`src/rtl/bus_arbiter.sv`:
```
// Two-master bus arbiter with a read-tag FIFO that routes returned read data
// back to its issuer. Define BUS_ARBITER_ROUND_ROBIN_EN for round-robin contention.
module bus_arbiter #(
  parameter int DEPTH = 4
) (
  input  logic        clk,
  input  logic        reset,
  input  logic [31:0] m0Address,
  input  logic [31:0] m1Address,
  input  logic        m0Read,
  input  logic        m1Read,
  input  logic        m0Write,
  input  logic        m1Write,
  input  logic [31:0] m0WriteData,
  input  logic [31:0] m1WriteData,
  output logic        m0WaitRequest,
  output logic        m1WaitRequest,
  output logic        m0ReadValid,
  output logic        m1ReadValid,
  output logic [31:0] readData,
  output logic [31:0] address,
  output logic        read,
  output logic        write,
  output logic [31:0] writeData,
  input  logic        waitRequest,
  input  logic        readValid,
  input  logic [31:0] dataIn,
  output logic        orphanError
);

  localparam int PW = $clog2(DEPTH);
  localparam int CW = PW + 1;

  logic          req0, req1;
  logic          gnt_vld, gnt_id, gnt_rd;
  logic          own_wait;
  logic          full, empty, push, pop, head_id;
  logic          lock_q, lock_d;
  logic          lock_id_q, lock_id_d;
  logic          orphan_q, orphan_d;
  logic [PW-1:0] wr_ptr_q, wr_ptr_d;
  logic [PW-1:0] rd_ptr_q, rd_ptr_d;
  logic [CW-1:0] count_q, count_d;
  logic [DEPTH-1:0] tag_q;
`ifdef BUS_ARBITER_ROUND_ROBIN_EN
  logic          last_q, last_d;
`endif

  assign req0 = m0Read | m0Write;
  assign req1 = m1Read | m1Write;

  always_comb begin
    gnt_vld = req0 | req1;
    gnt_id  = ~req0;
    if (lock_q && (lock_id_q ? req1 : req0)) begin
      gnt_id = lock_id_q;
    end else if (req0 && req1) begin
`ifdef BUS_ARBITER_ROUND_ROBIN_EN
      gnt_id = ~last_q;
`else
      gnt_id = 1'b0;
`endif
    end
    // Read has priority over write when a master raises both.
    gnt_rd = gnt_id ? m1Read : m0Read;
  end

  assign full  = (count_q == CW'(DEPTH));
  assign empty = (count_q == '0);

  assign read      = gnt_vld & gnt_rd & ~full;
  assign write     = gnt_vld & ~gnt_rd;
  assign address   = (gnt_vld & gnt_id) ? m1Address   : m0Address;
  assign writeData = (gnt_vld & gnt_id) ? m1WriteData : m0WriteData;

  assign own_wait      = waitRequest | (gnt_rd & full);
  assign m0WaitRequest = req0 & (gnt_id | own_wait);
  assign m1WaitRequest = req1 & (~gnt_id | own_wait);

  assign push    = read & ~waitRequest;
  assign pop     = readValid & ~empty;
  assign head_id = tag_q[rd_ptr_q];

  assign m0ReadValid = pop & ~head_id;
  assign m1ReadValid = pop & head_id;
  assign readData    = dataIn;
  assign orphanError = orphan_q;

  always_comb begin
    lock_d    = gnt_vld & waitRequest;
    lock_id_d = gnt_id;
    wr_ptr_d  = wr_ptr_q + PW'(push);
    rd_ptr_d  = rd_ptr_q + PW'(pop);
    count_d   = count_q + CW'(push) - CW'(pop);
    orphan_d  = orphan_q | (readValid & empty);
  end

`ifdef BUS_ARBITER_ROUND_ROBIN_EN
  assign last_d = ((read | write) & ~waitRequest) ? gnt_id : last_q;

  always_ff @(posedge clk or negedge reset) begin
    if (!reset) last_q <= 1'b1;
    else        last_q <= last_d;
  end
`endif

  always_ff @(posedge clk or negedge reset) begin
    if (!reset) begin
      lock_q    <= 1'b0;
      lock_id_q <= 1'b0;
      wr_ptr_q  <= '0;
      rd_ptr_q  <= '0;
      count_q   <= '0;
      orphan_q  <= 1'b0;
    end else begin
      lock_q    <= lock_d;
      lock_id_q <= lock_id_d;
      wr_ptr_q  <= wr_ptr_d;
      rd_ptr_q  <= rd_ptr_d;
      count_q   <= count_d;
      orphan_q  <= orphan_d;
    end
  end

  generate
    for (genvar gi = 0; gi < DEPTH; gi++) begin : g_tag
      always_ff @(posedge clk or negedge reset) begin
        if (!reset)                            tag_q[gi] <= 1'b0;
        else if (push && wr_ptr_q == PW'(gi))  tag_q[gi] <= gnt_id;
      end
    end
  endgenerate

endmodule

```
`config.mk`:
```
export PLATFORM = ihp-sg13g2
export DESIGN_NAME = bus_arbiter
export DESIGN_NICKNAME = d
export VERILOG_FILES = /design/src/rtl/bus_arbiter.sv
export SDC_FILE = /design/constraint.sdc
export NUM_CORES = 1
export LEC_CHECK = 0
export BUFFER_PORTS_ARGS = -buffer_cell sg13g2_buf_4
export CELL_PAD_IN_SITES_DETAIL_PLACEMENT = 1
export CELL_PAD_IN_SITES_GLOBAL_PLACEMENT = 2
export CORE_MARGIN = 30
export CORE_UTILIZATION = 15
export DETAILED_ROUTE_END_ITERATION = 10
export PLACE_DENSITY_LB_ADDON = 0.1
export SYNTH_ARGS = -nofsm -noshare
export SYNTH_HDL_FRONTEND = slang
export SYNTH_SLANG_ARGS = --single-unit
```
`constraint.sdc`:
```
create_clock -name clk -period 2.25 [get_ports clk]
set_input_delay 0.675 -clock clk [delete_from_list [all_inputs] [get_ports clk]]
set_output_delay 0.675 -clock clk [all_outputs]
set_load 0.03 [all_outputs]
```
Yosys cells after proc, flatten, opt, wreduce, memory -nomap -nowiden. Index checks and enable logic that the tools add are counted.

Add/subtract/negate cells: 4. Magnitude comparators: 1. Eq/ne operators: 4. Mux-type cells: 8. Bitwise operators: 27. Reductions and logical operators: 8.

Operators with widths (number): $mux W32 (2); $and A1 B1 Y1 (13); $not A1 Y1 (7); $or A1 B1 Y1 (7); $logic_and A1 B1 Y1 (6); $mux W1 (5); $add A2 B1 Y2 (2); $eq A2 B2 Y1 const B (2); $add A3 B1 Y3 (1); $eq A3 B3 Y1 const B (1); $logic_not A3 Y1 (1); $lt A2 B3 Y1 const B (1); $sub A3 B1 Y3 (1); $bmux W1 S2 (1); $eq A2 B1 Y1 const B (1); $logic_not A2 Y1 (1).

Register bits: 14. Input port bits: 168. Output and inout port bits: 103. Word-level logic and storage cells: 62.

Logic depth before layout (Yosys ltp). Gate-level depths: netlist of the first run.

Depth after elaboration: 10. Mapped depth: 6. Gate-level depth less buffers: 5.

Least setup slack after synthesis of the first run. OpenSTA, ideal clock, no wires.

Path type: input to output. From: input m0Read. To: output address[10]. Arrival time: 1428 ps. Required time: 1575 ps. Path slack: 147 ps. Stages: 6. Buffers on the path: 2. Cells stage by stage: nor2_1 > a21oi_1 > nor2_1 > buf_2 > buf_2 > mux2_1.

Cells in the longest elaborated chain, start to end: 6. Elaborated cells on any way between the ends: 10. Classes of those cells: 4 x mux; 4 x bitwise; 2 x reduce/logical.

RTL lines: from (decl) (line 10) `input logic m0Read,`; $or A1 B1 Y1 (*) (line 49) `assign req0 = m0Read | m0Write;`; $logic_and A1 B1 Y1 (tied with other cells) (line 57) `end else if (req0 && req1) begin`; $mux W1 or $logic_and A1 B1 Y1 (tied branches) (line 57, 55); $mux W1 (line 55) `if (lock_q && (lock_id_q ? req1 : req0)) begin`; $and A1 B1 Y1 (*) (line 73) `assign address = (gnt_vld & gnt_id) ? m1Address : m0Address;`; $mux W32 (*) (line 73); to (decl) (line 21) `output logic [31:0] address,`.

Mark *: on every way between the ends. The rest lies on a longest branch, timed or not.

Worst setup path in the final report of the first run.
From: input m0Read. To: output writeData[4].

Cells in the longest elaborated chain, start to end: 6. Elaborated cells on any way between the ends: 10. Classes of those cells: 4 x mux; 4 x bitwise; 2 x reduce/logical.

RTL lines: $or A1 B1 Y1 (*) (line 49); $logic_and A1 B1 Y1 (tied with other cells) (line 57); $mux W1 or $logic_and A1 B1 Y1 (tied branches) (line 57, 55); $mux W1 (line 55); $and A1 B1 Y1 (*) (line 74) `assign writeData = (gnt_vld & gnt_id) ? m1WriteData : m0WriteData;`; $mux W32 (*) (line 74); to (decl) (line 24) `output logic [31:0] writeData,`.

Marked as above.

==> results of run 1 <==
==> worst register-to-register path, stage by stage, from the launching register on <==
cell and delay (ns):
dfrbpq_1 0.20, buf_1 0.15, nor2_2 0.07, a221oi_1 0.29, and2_2 0.22, nand3b_1 0.14, mux2_1 0.16
==> logic make-up after synthesis <==
| kind of cell | Yosys count |
|---|---|
| buffers and inverters | 44 |
| muxes | 69 |
| xor gates and xnor gates | 4 |
| AOI/OAI and AO/OA | 20 |
| and+or+nand+nor | 28 |
| DFF | 14 |
==> registers in the layout, indices dropped and copies added, names as in the netlist <==
signal and count:
lock_q 1, rd_ptr_q 2, count_q 3, wr_ptr_q 2, lock_id_q 1, orphanError 1, tag_q 4
==> stage by stage <==
step,instances,TNS [ns],total power [mW]
5_1_grt,367,-0.0241,1.44
6_report,367,0,1.37
3_5_place_dp,364,-0.601,1.28
2_1_floorplan,179,0,0.947
3_3_place_gp,364,-0.225,1.28
4_1_cts,367,0,1.39
==> final cells by class <==
type | count | area (µm²)
fillers | 1349 | 12800
inverters | 4 | 21.8
flip-flops and latches | 14 | 686
multi-input cells | 121 | 1810
repair buffers | 225 | 3250
clock buffers | 3 | 43.5
==> per-layer routing <==
metal / track usage (%) / vias up
Metal4: 0.0795 / 0
Metal5: 0 / -
Metal1: - / 998
Metal3: 11.4 / 20
Metal2: 9.64 / 848
==> worst min-delay path by stage <==
stage                              to  slack (ns)  depth (start not counted)
final                     orphanError        0.29                          1
after global routing      rd_ptr_q[1]        0.31                          1
after CTS                 rd_ptr_q[1]        0.30                          1
after detailed placement  orphanError        0.28                          1
after global placement    orphanError        0.28                          1
after floorplan           rd_ptr_q[1]        0.27                          1
==> power by group through the flow <==
| stage | registers (mW) | clock network [mW] | logic, mW |
|---|---|---|---|
| 2_1_floorplan | 0.501 | 0 | 0.446 |
| 3_3_place_gp | 0.516 | 0 | 0.766 |
| 3_5_place_dp | 0.516 | 0 | 0.763 |
| 4_1_cts | 0.511 | 0.108 | 0.766 |
| 5_1_grt | 0.519 | 0.113 | 0.805 |
| 6_report | 0.509 | 0.102 | 0.758 |
==> timing repair <==
item | in CTS | in global routing
endpoints found under the setup margin | 41 | 24
hold endpoints to repair | 0 | 0
gates resized for setup | 1 | 6
==> placed cells by master, fill, tap and decap left out <==
master    netlist  layout
mux2_1         68      68
nor2b_2         1       1
nor2b_1         1       1
and2_1          3       3
buf_2           7       4
buf_4           0     211
o21ai_1         4       4
mux4_1          1       1
and4_1          1       1
nand3_1         3       3
nand2b_1        1       1
or2_1           1       1
nor2_1          4       3
and2_2          1       1
buf_8           1       6
nand3b_1        3       3
a21oi_1        10      10
nand2_1         4       4
nor3_1          4       4
buf_1          32       7
xnor2_1         4       4
dfrbpq_1       14      14
a21o_1          2       2
a221oi_1        4       4
inv_1           4       4
nor2_2          1       2
==> run_results.csv, run 1 <==
group,metric,value,unit
outcome,status,"completed",
floorplanning,taps,0,
critical_path,path_depth,8,
floorplanning,die_h,197,µm
critical_path,critPathCapture,"writeData[4]",
power_and_ir_drop,p_switching,0.428,mW
floorplanning,dieWidth,197,µm
synthesis,synthTopCellsByArea,"mux2_1 (44%), dfrbpq_1 (24%), buf_1 (8.2%), a21oi_1 (3.2%), buf_2 (2.2%)",
critical_path,critical_path_class,"input pin to output port",
finish,syn_to_final_growth,105,%
critical_path,start_kind,"input pin",
synthesis,avgSynthCellArea,15.8,µm²
critical_path,startpoint,"m0Read",
critical_path,reg2regPathDepth,6,
finish,fin_nets,537,
synthesis,synth-compound-area-share,7.44,%
sta,finalSetupViolCount,0,
routing,vias_per_cell,5.08,
power_and_ir_drop,p_per_area,236,nW/µm²
routing,drc,0,
placed_design,dp_slack,-0.0350,ns
floorplanning,rows,36,
clock_tree,root_buffer,"buf_4",
sta,rsz0062_at_grt,"yes",
synthesis,synth_most_common_cell,"mux2_1",
placed_design,io_buffers,206,
sta,maxSlewHeadroom,88.3,%
synthesis,synth.distinct_cells,25,
power_and_ir_drop,p_seq_share,37.2,%
power_and_ir_drop,p_leak,829,nW
floorplanning,die_area,39000,µm²
finish,finalCoreUtilization,31.2,%
sta,setup_slack,0.0713,ns
routing,antenna_left,0,
sta,whs,0.291,ns
sta,timing.final.hold_violations,0,
routing,routedWlPerCell,44.8,µm
critical_path,critPathTopFamily,"buffers and inverters",
placed_design,place_area,5740,µm²
synthesis,muxShareOfSynthArea,44.9,%
synthesis,syn_inst,179,
sta,skew,0.000479,ns
floorplanning,fp.coreArea,18600,µm²
sta,drv_fanout,0,
power_and_ir_drop,swShare,31.2,%
finish,drive_gt1_share,61.3,%
sta,clock.fmax,459,MHz
clock_tree,cts.reportedPaths.clkPinSlew,0.05,ns
power_and_ir_drop,internal-power,0.941,mW
hold_path,hold_start,"orphanError",
critical_path,worstReg2RegEnd,"tag_q[1]",
critical_path,path_max_fanout,8,
routing,wl_metal4,56,µm
routing,wl_metal2,6510,µm
sta,worst_pin_slew,0.295,ns
routing,top_layer,"Metal4",
sta,finalCritPeriodShare,96.8,%
clock_tree,clkLatencyLatePin,0.18,ns
power_and_ir_drop,comb_power_share,55.4,%
synthesis,yosysWarnings,1,
synthesis,yosys.area_share.simple,9.29,%
synthesis,synth_top_area_cell,"mux2_1",
critical_path,r2r_start,"count_q[0]",
grt,antenna_found_initial,0,
routing,first_pass_iters,4,
clock_tree,postCtsHoldBufs,0,
hold_path,hold_class,"flip-flop to flip-flop",
critical_path,path_common_cell,"buf_4",
grt,track_usage,5.35,%
critical_path,cpMaxStageDelayCell,"mux2_1",
synthesis,synth.top_cell.area_share,43.6,%
synthesis,yosysSeqAreaShare,24.2,%
critical_path,worst_ep_required_time,1.57,ns
routing,drt_wl_total,16500,µm
clock_tree,cts_buffers,3,
grt,overflow,0,
synthesis,ys.flop_type,"dfrbpq_1",
placed_design,gp_congestion,0.663,
finish,fin_area,5810,µm²
critical_path,arrival,1.50,ns
run,drv_cap,0,
clock_tree,h-tree-depth,1,
sta,timing.final.crit_period,2.18,ns
grt,first_global_vias,2001,
routing,dr.first_iter.drc_count,67,
power_and_ir_drop,peakVddDrop,1.95,mV
critical_path,regToRegSetupSlack,0.89,ns
placed_design,dp_hpwl,15700,µm
synthesis,synth_xor_area_share,2.05,%
floorplanning,io_pins,271,
grt,grt_pass1_wl,21200,µm
critical_path,cp_num_buf_inv,4,
power_and_ir_drop,clkPwrFrac,7.4,%
routing,metal3WireLength,9890,µm
critical_path,cp_cell_sequence,"buf_4 -> nor2_1 -> a21oi_1 -> nor2_2 -> buf_8 -> buf_4 -> mux2_1 -> buf_4",
floorplanning,start_util,15.2,%
routing,dr_total_vias,1866,
grt,grt_start_max_net_pins,9,
synthesis,synth_comb_area_leader,"multiplexers",
clock_tree,max-clock-path-buffers,2,
synthesis,syn-cell-area,2830,µm²
clock_tree,cts_setup_buffers,0,
clock_tree,clock-sinks,14,
synthesis,synth_common_cells,"mux2_1 (68), buf_1 (32), dfrbpq_1 (14)",
synthesis,syn-num-nets,347,
finish,num_antenna_cells,0,
critical_path,max_stage_delay,0.18,ns
clock_tree,cts_tree,"built",
synthesis,synth_seq_cells,14,
critical_path,critPathCaptureType,"output port",
sta,drv_slew,0,
Power figures use the tool's default switching activity.
==> run 2: changes to the inputs <==
Settings changed: ABC_AREA set to 1, MAX_ROUTING_LAYER set to Metal4, RECOVER_POWER set to 50.
==> run 2 against run 1 <==
Via count rose by 4.4%. Die area grew 2.2%. Critical path depth up 2. Cell area grew 1.3%. Clock power increased by 50%. Flip-flop and latch count unchanged. Clock skew grew 0.0012 ns. Area after synthesis grew 3.1%. Sequential share of layout area is 0.15 points lower. Synthesized cell count grew 8.4%. Highest routed layer unchanged.
==> run_results.csv, run 2 <==
group,metric,value,unit
routing,drc,0,
synthesis,synth.top_cell.area_share,39.8,%
synthesis,synth_common_cells,"mux2_1 (64), buf_1 (32), nand2_1 (17)",
critical_path,arrival,1.51,ns
floorplanning,die_area,39800,µm²
power_and_ir_drop,power,1.49,mW
power_and_ir_drop,peakVddDrop,4.40,mV
sta,clock.fmax,458,MHz
synthesis,syn-cell-area,2920,µm²
sta,finalSetupViolCount,0,
floorplanning,fp.coreArea,18900,µm²
grt,first_global_vias,2125,
sta,rsz0062_at_grt,"no",
critical_path,start_kind,"input pin",
synthesis,yosysSeqAreaShare,23.5,%
clock_tree,max-clock-path-buffers,2,
routing,vias_per_cell,5.11,
finish,final_cell_mix,"buf_4 (202), mux2_1 (64), nand2_1 (18)",
placed_design,gp_congestion,0.757,
critical_path,critPathCaptureType,"output port",
placed_design,io_buffers,206,
clock_tree,cts_setup_buffers,0,
sta,finalCritPeriodShare,97.0,%
sta,setup_slack,0.0664,ns
sta,drv_fanout,0,
sta,skew,0.00165,ns
critical_path,worst_ep_required_time,1.57,ns
synthesis,avgSynthCellArea,15.0,µm²
grt,grt_pass1_wl,22300,µm
floorplanning,io_pins,271,
finish,largest-register,"tag_q",
grt,antenna_found_initial,0,
hold_path,hold_class,"flip-flop to flip-flop",
critical_path,r2r_start,"lock_q",
sta,maxSlewHeadroom,88.6,%
routing,antenna_left,0,
routing,routedWlPerCell,46.7,µm
synthesis,synthTopCellsByArea,"mux2_1 (40%), dfrbpq_1 (23%), buf_1 (8.0%), buf_8 (4.8%), nand2_1 (4.2%)",
hold_path,hold_start,"orphanError",
clock_tree,h-tree-depth,1,
critical_path,path_max_fanout,6,
synthesis,synth_most_common_cell,"mux2_1",
floorplanning,rows,36,
synthesis,synth_seq_cells,14,
synthesis,yosysWarnings,1,
routing,dr_total_vias,1948,
synthesis,synth.distinct_cells,21,
sta,worst_pin_slew,0.287,ns
finish,fin_nets,551,
power_and_ir_drop,p_leak,846,nW
synthesis,synth_top_area_cell,"mux2_1",
synthesis,syn-num-nets,362,
synthesis,ys.flop_type,"dfrbpq_1",
floorplanning,start_util,15.4,%
finish,layout_commonest_cell,"buf_4",
routing,first_pass_iters,4,
outcome,status,"completed",
clock_tree,cts_tree,"built",
sta,final.setup.tns,0,ns
sta,timing.final.hold_violations,0,
floorplanning,die_h,200,µm
synthesis,syn_inst,194,
grt,track_usage,7.72,%
finish,largest_reg_flops,4,
sta,drv_slew,0,
placed_design,dp_slack,-0.00159,ns
floorplanning,dieWidth,200,µm
clock_tree,root_buffer,"buf_8",
finish,num_antenna_cells,0,
finish,top_regs,"tag_q x4, count_q x3",
clock_tree,cts_buffers,3,
sta,timing.final.crit_period,2.18,ns
finish,finalCoreUtilization,31.0,%
finish,syn_to_final_growth,101,%
floorplanning,taps,0,
finish,drive_gt1_share,59.8,%
critical_path,startpoint,"m0Write",
critical_path,critical_path_class,"input pin to output port",
power_and_ir_drop,p_per_area,253,nW/µm²
clock_tree,clock-sinks,14,
routing,dr.first_iter.drc_count,55,
clock_tree,cts.reportedPaths.clkPinSlew,0.03,ns
grt,overflow,0,
run,drv_cap,0,
grt,grt_start_max_net_pins,9,
clock_tree,clkLatencyLatePin,0.13,ns
placed_design,dp_hpwl,17000,µm
routing,drt_wl_total,17800,µm
## run 2: cell count changes after synthesis, moves of 3 or more
cell      delta
inv_1        +7
nand2_2      +3
nor3_1       -4
nand2_1     +13
a21oi_1      -5
and2_1       -3
mux2_1       -4
buf_2        -7
buf_8        +5
nor2_2       +3
nand3b_1     -3
nand3_1      +4
a221oi_1     -4
## run 2: power breakdown
group | switching [mW] | internal (mW)
Sequential | 0.0439 | 0.475
Combinational | 0.384 | 0.431
Clock | 0.0539 | 0.0983
Total | 0.482 | 1.00
## run 2: what timing repair did
item / in CTS / in global routing
resized for setup: 1 / 6
hold buffers: 0 / 0
setup endpoints to repair: 5 / 47
cloned: 0 / 0
## run 2: final timing paths
| kind | cells past startpoint | slack, ns | endpoint |
|---|---|---|---|
| min in group asynchronous | 1 | 0.90 | count_q[0] |
| max reg2reg | 12 | 0.93 | count_q[2] |
| min | 1 | 0.28 | orphanError |
| max | 10 | 0.07 | address[3] |
| max in group asynchronous | 2 | 1.09 | tag_q[0] |
| min reg2reg | 1 | 0.28 | orphanError |
## run 2: layout make-up
type / instances / area, µm²
Timing Repair Buffer: 223 / 3290
Sequential cell: 14 / 686
Inverter: 13 / 74.4
Clock buffer: 3 / 70.8
Fill cell: 1370 / 13100
Multi-Input combinational cell: 128 / 1760
## run 2: stage by stage
| stage | hold slack [ns] | instance area, µm² | instances |
|---|---|---|---|
| floorplan | 0.268 | 2920 | 194 |
| detailed placement | 0.281 | 5830 | 378 |
| global route | 0.299 | 5880 | 381 |
| global placement | 0.277 | 5830 | 378 |
| finish | 0.277 | 5880 | 381 |
| CTS | 0.291 | 5910 | 381 |
## run 2: logic make-up after synthesis
kind of cell	synth area share, %
buf+inv	15.8
flops	23.5
mux	39.8
compound gates	3.79
xor+xnor	3.48
simple gates	13.6
## run 2: layer usage
layer   wire length, µm  GRT usage (%)
Metal3             6910           7.62
Metal4               86         0.0334
Metal5                0              -
Metal2            10800           15.5
## run 2: critical path: stages
cell and delay [ns]:
buf_4 0.06, inv_2 0.03, nand2_2 0.06, nor2b_2 0.09, nor2_2 0.06, buf_8 0.09, buf_8 0.08, buf_8 0.08
mux2_1 0.18, buf_8 0.10
